[src/rtl/bram_copy_engine.sv]
// Forward block copy over one bram port: read, capture, write per word (3 cycles/word).
// Done pulses one cycle after the last write; zero-length copies finish one cycle after start.
module bram_copy_engine #(
    parameter int P_DATA_WIDTH    = 16,
    parameter int P_ADDRESS_WIDTH = 10
) (
    input  logic                       I_CLK,
    input  logic                       I_RESET,
    input  logic                       I_START,
    input  logic [P_ADDRESS_WIDTH-1:0] I_SRC_ADDR,
    input  logic [P_ADDRESS_WIDTH-1:0] I_DST_ADDR,
    input  logic [P_ADDRESS_WIDTH:0]   I_LENGTH,
    output logic                       O_BUSY,
    output logic                       O_DONE,
    output logic [P_ADDRESS_WIDTH-1:0] O_MEM_ADDRESS,
    output logic [P_DATA_WIDTH-1:0]    O_MEM_DATA,
    output logic                       O_MEM_WRITE_ENABLE,
    input  logic [P_DATA_WIDTH-1:0]    I_MEM_DATA
);

    localparam int AW = P_ADDRESS_WIDTH;
    localparam int DW = P_DATA_WIDTH;

    typedef enum logic [2:0] {
        S_IDLE,
        S_READ,
        S_CAPTURE,
        S_WRITE,
        S_DONE
    } state_t;

    state_t          state_q, state_d;
    logic [AW-1:0]   src_q, dst_q, last_addr_q;
    logic [AW:0]     remain_q;
    logic [DW-1:0]   data_q;

    always_ff @(posedge I_CLK) begin
        if (I_RESET) begin
            state_q     <= S_IDLE;
            src_q       <= '0;
            dst_q       <= '0;
            remain_q    <= '0;
            data_q      <= '0;
            last_addr_q <= '0;
        end else begin
            state_q     <= state_d;
            // Lets the address bus hold its previous value while idle.
            last_addr_q <= O_MEM_ADDRESS;
            case (state_q)
                S_IDLE: begin
                    if (I_START) begin
                        src_q    <= I_SRC_ADDR;
                        dst_q    <= I_DST_ADDR;
                        remain_q <= I_LENGTH;
                    end
                end
                S_CAPTURE: data_q <= I_MEM_DATA;
                S_WRITE: begin
                    src_q    <= src_q + AW'(1);
                    dst_q    <= dst_q + AW'(1);
                    remain_q <= remain_q - (AW+1)'(1);
                end
                default: ;
            endcase
        end
    end

    always_comb begin
        state_d            = state_q;
        O_BUSY             = 1'b0;
        O_DONE             = 1'b0;
        O_MEM_ADDRESS      = last_addr_q;
        O_MEM_DATA         = '0;
        O_MEM_WRITE_ENABLE = 1'b0;
        case (state_q)
            S_IDLE: begin
                if (I_START) state_d = (I_LENGTH != '0) ? S_READ : S_DONE;
            end
            S_READ: begin
                O_BUSY        = 1'b1;
                O_MEM_ADDRESS = src_q;
                state_d       = S_CAPTURE;
            end
            S_CAPTURE: begin
                O_BUSY        = 1'b1;
                O_MEM_ADDRESS = src_q;
                state_d       = S_WRITE;
            end
            S_WRITE: begin
                O_BUSY             = 1'b1;
                O_MEM_ADDRESS      = dst_q;
                O_MEM_DATA         = data_q;
                O_MEM_WRITE_ENABLE = 1'b1;
                state_d            = (remain_q > (AW+1)'(1)) ? S_READ : S_DONE;
            end
            S_DONE: begin
                O_DONE  = 1'b1;
                state_d = S_IDLE;
            end
            default: state_d = S_IDLE;
        endcase
    end

endmodule

[config.mk]
export PLATFORM = ihp-sg13g2
export DESIGN_NAME = bram_copy_engine
export DESIGN_NICKNAME = d
export VERILOG_FILES = /design/src/rtl/bram_copy_engine.sv
export SDC_FILE = /design/constraint.sdc
export NUM_CORES = 1
export LEC_CHECK = 0
export BUFFER_PORTS_ARGS = -buffer_cell sg13g2_buf_2
export CAP_MARGIN = 20
export CORE_MARGIN = 18
export CORE_UTILIZATION = 45
export CTS_CLUSTER_DIAMETER = 150
export DETAILED_ROUTE_END_ITERATION = 8
export HOLD_SLACK_MARGIN = 0.12
export PLACE_DENSITY = 0.68
export SKIP_CTS_REPAIR_TIMING = 1
export SYNTH_ARGS = -nofsm -noshare
export SYNTH_HDL_FRONTEND = slang
export SYNTH_SLANG_ARGS = --single-unit
[constraint.sdc]
create_clock -name I_CLK -period 1.3 [get_ports I_CLK]
set_input_delay 0.26 -clock I_CLK [delete_from_list [all_inputs] [get_ports I_CLK]]
set_output_delay 0.26 -clock I_CLK [all_outputs]
set_load 0.05 [all_outputs]
; After elaboration in Yosys (flattened, before gate mapping)
; Cells that the tools add are included.
[word_totals]
register_bits = 60
romBits = 0
out_inout_bits = 29
mem_bits_rw = 0
inputBits = 50
mem_count = 0
elab_cells = 36
latch_bits = 0
[classes]
n_shift = 0
mux = 15
eq_ne = 5
bitwise_logic = 0
addsub = 3
reduce_logical = 6
n_div = 0
n_mul = 0
magnitude_cmp = 1
[ops]
columns = op, n
row1 = case mux 10 bit (2 select lines), 3
row2 = case mux 11 bit (2 select lines), 1
row3 = adder 10 x 1 -> 10 bit (second input constant), 2
row4 = 2-to-1 mux 10 bit, 2
row5 = 2-to-1 mux 16 bit, 1
row6 = case mux 3 bit (4 select lines), 1
row7 = greater-than comparator 11 x 1 -> 1 bit (second input constant), 1
row8 = 2-to-1 mux 11 bit, 1
row9 = nonzero test 11 bit, 1
row10 = subtractor 11 x 1 -> 11 bit (second input constant), 1
row11 = 2-to-1 mux 3 bit, 3
row12 = equality test 3 x 2 -> 1 bit (second input constant), 2
row13 = equality test 3 x 1 -> 1 bit (second input constant), 1
row14 = equality test 3 bit (second input constant), 1
row15 = zero test 3 bit, 1
row16 = 2-to-1 mux 1 bit, 3
row17 = OR reduction 3 bit, 1
row18 = inequality test 2 bit (second input constant), 1
row19 = AND reduction 2 bit, 1
row20 = nonzero test 2 bit, 1
row21 = OR reduction 2 bit, 1

; Logic depth before layout (Yosys ltp)
; Gate-level depths: netlist of the first run.
[logic_depth]
depth_word = 4
depth_mapped = 8
depth_no_buf = 4

; Least setup slack after synthesis of the first run
; Ideal clock, no wire load.
[synth_path]
path_kind = flip-flop to flip-flop
start = reg state_q[1]
end = reg last_addr_q[9]
setup_slack_ps = -33
t_required_ps = 1179
arrival_time_ps = 1213
stages_incl_launch_ff = 7
period_less_slack_ps = 1333
setup_ps = 121
path_buffers = 2
cell_sequence = dfrbpq_1 buf_8 buf_2 xor2_1 a22oi_1 o21ai_1 and2_1
[synth_between]
elab_chain_len = 3
word_cells_on_any_way = 5
cone_classes = eq/ne: 3 / mux: 1 / reduce/logical: 1
[synth_rtl]
columns = element, line
row1 = from (decl), 32  ; state_t state_q, state_d;
row2 = from (signal assigned), 46  ; state_q <= state_d;
row3 = equality test 3 x 2 -> 1 bit / equality test 3 x 1 -> 1 bit (equally long branches), 75  ; case (state_q)
row4 = OR reduction 2 bit (no line), --
row5 = case mux 10 bit (2 select lines) (*), 75
row6 = via O_MEM_ADDRESS[9], 15  ; output logic [P_ADDRESS_WIDTH-1:0] O_MEM_ADDRESS,
row7 = to (signal assigned), 44  ; last_addr_q <= '0;
row8 = to (signal assigned), 48  ; last_addr_q <= O_MEM_ADDRESS;
row9 = to (decl), 33  ; logic [AW-1:0] src_q, dst_q, last_addr_q;
; The timed path passes the listed nets; every way through them passes the cells marked *.
; A chain may end at the register's enable or synchronous reset.

; Worst setup path in the final report of the first run
[layout_path]
start = reg state_q[1]
end = out O_MEM_ADDRESS[4]
[layout_between]
elab_chain_len = 3
word_cells_on_any_way = 5
cone_classes = eq/ne: 3 / mux: 1 / reduce/logical: 1
[layout_rtl]
columns = element, line
row1 = equality test 3 x 2 -> 1 bit / equality test 3 x 1 -> 1 bit (equally long branches), 75
row2 = OR reduction 2 bit (no line), --
row3 = case mux 10 bit (2 select lines) (*), 75
row4 = to (decl), 15
; Mark *: on every way between the ends. The rest lies on a longest branch, timed or not.

==> flow_summary.json, run 1 <==
{
  "status": "complete, but fails checks",
  "violations": "fanout limit, setup timing",
  "num_vias": 3526,
  "antenna_found_initial": 0,
  "io_pins": 79,
  "fin_nets": 674,
  "dieArea_um2": 23800,
  "relSlewSlack": 0.871,
  "holdPathStages": 3,
  "power_per_cell_area_nw_per_um2": 615,
  "regArea_um2": 2940,
  "hp-class": "input port to flop",
  "ant_nets": 0,
  "drt_pass1_iterations": 4,
  "drv_fanout": 1,
  "gp_congestion": 0.511,
  "yosys_warnings": 1,
  "cts_sinks": 60,
  "finalHoldViolCount": 0,
  "reg2reg_depth": 9,
  "grtUsageTotal": 0.0791,
  "worstMarginPinSlew_ps": 324,
  "crit_chain": "nor2b_2 -> buf_8 -> a22oi_1 -> o21ai_1 -> buf_4",
  "drv_cap": 0,
  "worstSetupPathType": "flop to output pin",
  "rows": 31,
  "critPathSlowestCell": "dfrbpq_2",
  "end_kind": "output pin",
  "synth_cell_types": 34,
  "coreArea_um2": 13800,
  "r2r_slack_ps": 60,
  "fin_worst_skew_ps": 6.73,
  "root_buffer": "buf_4",
  "multi_input_area_um2": 2970,
  "die_x_um": 154,
  "cts-htree-levels": 4,
  "grt_pass1_wl_um": 21600,
  "fin_util": 0.652,
  "crit_buf_inv": 2,
  "hpwlAfterDp_um": 10800,
  "layout_commonest_cell": "buf_2",
  "hold_ws_ps": 145,
  "nFillCells": 719,
  "ctsLongestPathBuffers": 2,
  "grt_max_degree": 17,
  "insertion_delay_ps": 330,
  "p_leak_nw": 362,
  "drt-wirelength-per-cell_um": 23.3,
  "nWellTaps": 0,
  "grt_pass1_vias": 3411,
  "start_util": 0.456,
  "cts_tree": "built",
  "rsz0062_at_grt": "true",
  "viasPerCell": 5.63,
  "diodes": 0,
  "drc_errors": 0,
  "syn-mean-instance-area_um2": 15.5,
  "syn2layout_area_growth_pct": 43.2,
  "final-setup-viol-count": 26,
  "mostFrequentLayoutCells": "buf_2 (61), tiehi (60), dfrbpq_1 (57)",
  "slew_violations": 0,
  "io_buffers": 78,
  "layout_setup_ws_ps": -166,
  "wl_um": 14600,
  "r2r_start": "state_q[2]$_SDFFE_PP0P_",
  "start_kind": "flop",
  "drt_iter0_drc": 152,
  "critPathTopFamily": "buffers and inverters",
  "finalCritPeriodShare": 1.13,
  "ys_seq_elements": 60,
  "ir_drop_mv": 13.7,
  "synth_ff_type": "dfrbpq_1",
  "die_h_um": 154,
  "pre_cts_slack_ps": -0.782,
  "hp-start": "I_SRC_ADDR[4]",
  "finalCriticalPeriod_ps": 1470,
  "yosysSeqAreaShare": 0.468,
  "crit_required_ps": 1040,
  "grt.overflow.total": 0,
  "fmax_mhz": 682,
  "path_clk_slew_ps": 30,
  "netlist_instances": 406,
  "drive_gt1_frac": 0.224,
  "cp.arrival_ps": 1210,
  "cpPeakStageDelay_ps": 210,
  "numCtsBuffers": 17,
  "syn_area_um2": 6280,
  "critPathMaxFanout": 6,
  "r2r_end": "src_q[4]$_SDFFE_PP0P_",
  "whs_endpoint": "src_q[4]$_SDFFE_PP0P_"
}
[stage by stage]
stage          cell area (µm²)  power [mW]  std cells  setup TNS (ps)
3_5_place_dp              7580        3.86        565          -0.782
2_1_floorplan             6720        3.55        465               0
6_report                  8990        5.53        626           -1710
3_3_place_gp              7580        3.84        565               0
5_1_grt                   8990        5.76        626           -4260
4_1_cts                   8000        5.35        586           -8790
[worst max path at each step]
stage	end	cells past startpoint	slack, ps	startpoint
final	O_MEM_ADDRESS[4]	5	-170	state_q[1]$_SDFFE_PP0P_
after global placement	O_MEM_DATA[11]	5	20	state_q[2]$_SDFFE_PP0P_
after CTS	O_MEM_DATA[11]	5	-360	state_q[1]$_SDFFE_PP0P_
after floorplan	O_MEM_DATA[10]	6	9	state_q[1]$_SDFFE_PP0P_
after detailed placement	O_MEM_DATA[11]	5	-0.8	state_q[1]$_SDFFE_PP0P_
after global routing	O_MEM_ADDRESS[4]	5	-270	state_q[1]$_SDFFE_PP0P_
[power breakdown]
group	internal, mW	switching (mW)	total [mW]
registers	2.77	0.114	2.88
clock network	0.934	0.537	1.47
logic	0.545	0.625	1.17
[state kept, by name, summed over array words and instances (netlist names)]
| name | cells |
|---|---|
| src_q | 10 |
| state_q | 3 |
| remain_q | 11 |
| data_q | 16 |
| dst_q | 10 |
| last_addr_q | 10 |
[synth_stat cells (all sizes together) (10+ instances only)]
master | instances | share of area
inv | 18 | 0.016
nand2 | 41 | 0.048
dfrbpq | 60 | 0.47
nor3 | 15 | 0.025
and2 | 29 | 0.042
a22oi | 23 | 0.040
nor4 | 12 | 0.024
buf | 29 | 0.046
nand3 | 13 | 0.019
a21oi | 44 | 0.064
mux2 | 12 | 0.035
nor2 | 27 | 0.032
a221oi | 10 | 0.023
o21ai | 33 | 0.048
nor2b | 11 | 0.016
[cells by family (layout without fill, tap and decap cells)]
family          count (synthesis)  after routing  synth area share
compound gates                114            114             0.182
buf+inv                        47            208            0.0613
flops                          60             60             0.468
mux                            12             12            0.0347
simple gates                  171            171             0.250
other cells                     1             60           0.00116
xor+xnor                        1              1           0.00231
[worst reg2reg max path, stage delays in order (launching register included)]
cell	delay (ps)
dfrbpq_2	200
nand3b_1	80
buf_4	120
buf_1	80
buf_4	120
buf_2	140
buf_1	120
or3_1	100
nand3_1	80
a21oi_1	80
[layer usage]
| layer | global-route usage | wire, µm |
|---|---|---|
| Metal2 | 0.207 | 8160 |
| Metal3 | 0.120 | 6020 |
| Metal4 | 0 | 390 |
| Metal5 | 0 | 0 |
[cell type report]
type / count / share of cell area
tie: 60 / 0.0484
clock buffer: 17 / 0.0436
sequential: 60 / 0.328
inverter: 18 / 0.0123
clock inverter: 4 / 0.00242
timing repair buffer: 169 / 0.236
multi-input combinational: 298 / 0.330
Note: power is estimated with default switching activity, not from simulation.
==> inputs of run 2 (changes only) <==
- ABC_AREA: not set -> 1
- BUFFER_PORTS_ARGS: -buffer_cell sg13g2_buf_2 -> -buffer_cell sg13g2_buf_4
- PLACE_DENSITY: 0.68 -> 0.69
==> run 2 against run 1 <==
The run still ends with fanout limit, setup timing unresolved. Power is 3.7% higher. Core utilization is 3.1 points higher. Design area is 1.1% lower. Critical path type unchanged.
==> flow_summary.json, run 2 <==
{
  "metal4_length_um": 407,
  "finalHoldViolCount": 0,
  "start_kind": "flop",
  "ctsLongestPathBuffers": 2,
  "mostFrequentLayoutCells": "a21oi_1 (62), tiehi (60), dfrbpq_1 (58)",
  "drive_gt1_frac": 0.281,
  "power_mw": 5.73,
  "final-setup-viol-count": 26,
  "pwr-share-comb": 0.228,
  "insertion_delay_ps": 330,
  "largest_register_ffs": 16,
  "ys_seq_elements": 60,
  "hp-class": "input port to flop",
  "io_pins": 79,
  "drt_iter0_drc": 220,
  "crit_buf_inv": 3,
  "whs_endpoint": "src_q[1]$_SDFFE_PP0P_",
  "cts-htree-levels": 4,
  "io_buffers": 78,
  "cts_sinks": 60,
  "grtUsageTotal": 0.0801,
  "worstSetupPathType": "flop to output pin",
  "crit_required_ps": 1040,
  "nWellTaps": 0,
  "status": "complete, but fails checks",
  "power_per_cell_area_nw_per_um2": 644,
  "drt-wirelength-per-cell_um": 21.9,
  "synth_area_leaders": "dfrbpq_1 (49%), a21oi_1 (9.6%), nand2_1 (6.4%)",
  "critPathSlowestCell": "dfrbpq_2",
  "slew_violations": 0,
  "cts_tree": "built",
  "drt_pass1_iterations": 4,
  "critPathTopFamily": "buffers and inverters",
  "netlist_instances": 414,
  "nFillCells": 646,
  "cp.arrival_ps": 1160,
  "r2r_start": "state_q[0]$_SDFFE_PP0P_",
  "end_kind": "output pin",
  "finalCriticalPeriod_ps": 1420,
  "largestRegisters": "data_q x16, remain_q x11",
  "violations": "fanout limit, setup timing",
  "viasPerCell": 5.43,
  "gp_congestion": 0.516,
  "layout_setup_ws_ps": -117,
  "yosys_warnings": 1,
  "die_x_um": 151,
  "holdPathStages": 3,
  "yosys.area.top_type_share": 0.491,
  "numCtsBuffers": 17,
  "ant_nets": 0,
  "rows": 30,
  "cpPeakStageDelay_ps": 200,
  "num_vias": 3380,
  "syn-mean-instance-area_um2": 14.4,
  "diodes": 0,
  "fin_cells": 623,
  "p_clk_frac": 0.255,
  "path_clk_slew_ps": 30,
  "die_h_um": 151,
  "top_register": "data_q",
  "worstMarginPinSlew_ps": 225,
  "r2r_end": "remain_q[9]$_SDFFE_PP0P_",
  "synth_ff_type": "dfrbpq_1",
  "yosysSeqAreaShare": 0.491,
  "grt.overflow.total": 0,
  "wl_metal2_um": 7870,
  "critPathMaxFanout": 6,
  "p_int_mw": 4.35,
  "r2r_slack_ps": 60,
  "synthTopCellsByCount": "a21oi_1 (63), dfrbpq_1 (60), nand2_1 (53)",
  "fin_util": 0.683,
  "grt_max_degree": 17,
  "hp-start": "I_SRC_ADDR[1]",
  "grt_pass1_vias": 3302,
  "root_buffer": "buf_4",
  "placed_cells": 573,
  "antenna_found_initial": 0,
  "ir_drop_mv": 8.07,
  "final.setup.tns_ps": -1990,
  "drv_cap": 0,
  "p_leak_nw": 326,
  "synth_top_area_cell": "dfrbpq_1",
  "hold_ws_ps": 127,
  "syn_area_um2": 5980,
  "p_sw_mw": 1.38,
  "relSlewSlack": 0.910,
  "synth_most_common_cell": "a21oi_1",
  "layout_commonest_cell": "a21oi_1",
  "fin_worst_skew_ps": 5.13,
  "start_util": 0.460,
  "wl_metal3_um": 5350,
  "crit_chain": "nand2_2 -> nor2_2 -> buf_2 -> buf_8 -> a22oi_1 -> nand2_2 -> buf_8",
  "wl_um": 13600,
  "fin_nets": 671,
  "rsz0062_at_grt": "true",
  "power.share.sequential": 0.517,
  "drc_errors": 0,
  "hpwlAfterDp_um": 10600,
  "coreArea_um2": 13000,
  "finalCritPeriodShare": 1.09,
  "reg2reg_depth": 10,
  "netSwitchingFraction": 0.240,
  "syn2layout_area_growth_pct": 48.6,
  "dieArea_um2": 22900,
  "synth_cell_types": 29,
  "fmax_mhz": 705,
  "drv_fanout": 1,
  "grt_pass1_wl_um": 20900
}
[run 2: worst max path at each step]
stage / to / start / depth (start not counted)
finish: O_MEM_ADDRESS[1] / state_q[0]$_SDFFE_PP0P_ / 7
global route: O_MEM_DATA[10] / state_q[1]$_SDFFE_PP0P_ / 7
CTS: O_MEM_DATA[11] / state_q[1]$_SDFFE_PP0P_ / 7
detailed placement: O_MEM_DATA[11] / state_q[1]$_SDFFE_PP0P_ / 7
global placement: O_MEM_ADDRESS[4] / state_q[0]$_SDFFE_PP0P_ / 7
floorplan: O_MEM_DATA[10] / state_q[1]$_SDFFE_PP0P_ / 8
[run 2: cell families after synthesis]
| group | synth area share |
|---|---|
| AND/OR/NAND/NOR | 0.220 |
| buffers and inverters | 0.0813 |
| flip-flops | 0.491 |
| AO/OA/AOI/OAI | 0.206 |
| other | 0.00121 |
[run 2: power by group through the flow]
stage / clock network, mW / registers [mW] / logic (mW)
3_5_place_dp: 0 / 2.98 / 1.10
3_3_place_gp: 0 / 2.97 / 1.09
6_report: 1.46 / 2.96 / 1.31
2_1_floorplan: 0 / 2.95 / 0.700
5_1_grt: 1.58 / 2.98 / 1.43
4_1_cts: 1.50 / 2.95 / 1.11
[run 2: worst min-delay path, cell delays in order]
cell	delay [ps]
buf_4	60
nor2_1	60
nor3_1	50
[run 2: per-stage QoR]
| stage | area (µm²) | setup WS [ps] |
|---|---|---|
| after floorplan | 6440 | -79.7 |
| after global placement | 7750 | 122 |
| after detailed placement | 7750 | 37.1 |
| after CTS | 8170 | -322 |
| after global routing | 8890 | -206 |
| final | 8890 | -117 |
[run 2: metal layers]
layer   part of all wire  global-route usage
Metal2              0.58               0.219
Metal3              0.39               0.114
Metal4             0.030            0.000993
Metal5                 0                   0
[run 2: cell type report]
cell class	instances	area, µm²	share of cell area
Timing Repair Buffer	150	2100	0.237
Clock inverter	4	21.8	0.00245
Inverter	51	299	0.0337
Clock buffer	17	392	0.0441
Tie cell	60	435	0.0490
Sequential cell	60	2940	0.331
Multi-Input combinational cell	281	2700	0.303
==> inputs of run 3 (changes only) <==
- CORE_MARGIN: 18 -> 35
- CTS_BUF_LIST: not set -> sg13g2_buf_4
- clock period: 1.3 -> 1.5 ns (I/O delays scaled with it)
==> run 3 against run 2 <==
The run ends with fanout limit unresolved. Register-to-register slack improved by 140 ps. Global-route usage fell by 2.2 points. Clock power fell by 45%. Via count fell by 0.92%. First-iteration DRC count fell by 24%. Flip-flop and latch count did not move. Largest cell class unchanged. Highest routed layer is now Metal5.
==> flow_summary.json, run 3 (synthesis results as in run 2) <==
{
  "grt_pass1_wl_um": 22200,
  "top_register": "data_q",
  "fin_nets": 647,
  "largestRegisters": "data_q x16, remain_q x11",
  "ant_nets": 0,
  "power_mw": 4.44,
  "critPathSlowestCell": "dfrbpq_2",
  "crit_chain": "nor2_2 -> nor2_2 -> inv_4 -> nor2_2 -> buf_2 -> nand2_1 -> nand2_2 -> buf_8",
  "grt_max_degree": 17,
  "drv_fanout": 1,
  "insertion_delay_ps": 280,
  "drt_pass1_iterations": 4,
  "root_buffer": "buf_4",
  "rows": 29,
  "antenna_found_initial": 0,
  "drt_iter0_drc": 167,
  "worstMarginPinSlew_ps": 271,
  "rsz0062_at_grt": "true",
  "fmax_mhz": 693,
  "layout_commonest_cell": "buf_4",
  "layout_setup_ws_ps": 58.0,
  "ir_drop_mv": 16.0,
  "diodes": 0,
  "violations": "fanout limit",
  "num_vias": 3349,
  "syn2layout_area_growth_pct": 38.0,
  "path_clk_slew_ps": 40,
  "hp-start": "I_RESET",
  "grt.overflow.total": 0,
  "r2r_start": "state_q[1]$_SDFFE_PP0P_",
  "drive_gt1_frac": 0.247,
  "status": "complete, but fails checks",
  "fin_worst_skew_ps": 5.14,
  "largest_register_ffs": 16,
  "final-setup-viol-count": 0,
  "start_util": 0.474,
  "finalCritPeriodShare": 0.961,
  "crit_required_ps": 1200,
  "power_per_cell_area_nw_per_um2": 538,
  "drt-wirelength-per-cell_um": 24.7,
  "pre_cts_slack_ps": 154,
  "wl_um": 14800,
  "coreArea_um2": 12600,
  "drc_errors": 0,
  "cpPeakStageDelay_ps": 200,
  "cts-htree-levels": 4,
  "hpwlAfterDp_um": 11900,
  "numCtsBuffers": 17,
  "end_kind": "output pin",
  "finalCriticalPeriod_ps": 1440,
  "finalHoldViolCount": 0,
  "regArea_um2": 2940,
  "die_x_um": 185,
  "r2r_slack_ps": 200,
  "critPathMaxFanout": 6,
  "critPathTopFamily": "simple AND/OR/NAND/NOR gates",
  "io_pins": 79,
  "nFillCells": 667,
  "crit_buf_inv": 3,
  "dieArea_um2": 34300,
  "relSlewSlack": 0.892,
  "ctsLongestPathBuffers": 2,
  "viasPerCell": 5.59,
  "die_h_um": 185,
  "hp-class": "input port to flop",
  "drv_cap": 0,
  "gp_congestion": 0.524,
  "slew_violations": 0,
  "start_kind": "flop",
  "worstSetupPathType": "flop to output pin",
  "io_buffers": 78,
  "cts_sinks": 60,
  "cp.arrival_ps": 1140,
  "mostFrequentLayoutCells": "buf_4 (88), a21oi_1 (62), tiehi (60)",
  "cpMostUsedCell": "nor2_2",
  "cts_tree": "built",
  "nWellTaps": 0,
  "grt_pass1_vias": 3360,
  "grtUsageTotal": 0.0577,
  "multi_input_area_um2": 2610,
  "p_leak_nw": 322,
  "crit_start": "state_q[0]$_SDFFE_PP0P_"
}
-- run 3: path summary, 6_finish.rpt --
check	endpoint	cells past startpoint
setup / recovery	O_MEM_ADDRESS[0]	8
hold / removal	remain_q[2]$_SDFFE_PP0P_	2
setup reg to reg	remain_q[9]$_SDFFE_PP0P_	12
hold reg to reg	data_q[11]$_SDFFE_PP0P_	2
-- run 3: cell type report --
cell class | instances | share of cell area
tie | 60 | 0.0528
sequential | 60 | 0.357
multi-input combinational | 281 | 0.316
inverter | 51 | 0.0367
clock buffer | 17 | 0.0299
clock inverter | 4 | 0.00264
timing repair buffer | 126 | 0.206
-- run 3: where the power goes --
group	switching (mW)	total, mW	internal [mW]
registers	0.0896	2.56	2.47
clock network	0.390	0.809	0.419
logic	0.626	1.07	0.448
-- run 3: per-layer routing --
metal / vias up / global-route usage / wire length [µm] / part of all wire
Metal4: 3 / 0 / 449 / 0.030
Metal3: 78 / 0.0897 / 6080 / 0.41
Metal5: - / 0 / 34 / 0.0023
Metal2: 1519 / 0.147 / 8250 / 0.56
Metal1: 1749 / - / - / -
-- run 3: worst reg2reg max path, stage by stage (launching register included) --
cell	delay (ps)
dfrbpq_2	200
nand2_2	60
nor2_2	120
buf_8	120
buf_1	80
buf_1	80
nand3_1	70
inv_1	80
nand2_2	80
nand2_1	60
o21ai_1	70
nor2b_1	90
nor3_1	70
-- run 3: stage by stage --
stage	instances	util	TNS [ps]	instance area [µm²]	hold WS (ps)
final	599	0.654	0	8250	186
after global routing	599	0.654	-215	8250	151
after CTS	588	0.628	-1130	7940	172
after detailed placement	567	0.607	0	7670	285
after global placement	567	0.607	0	7670	280
after floorplan	473	-	0	6410	269
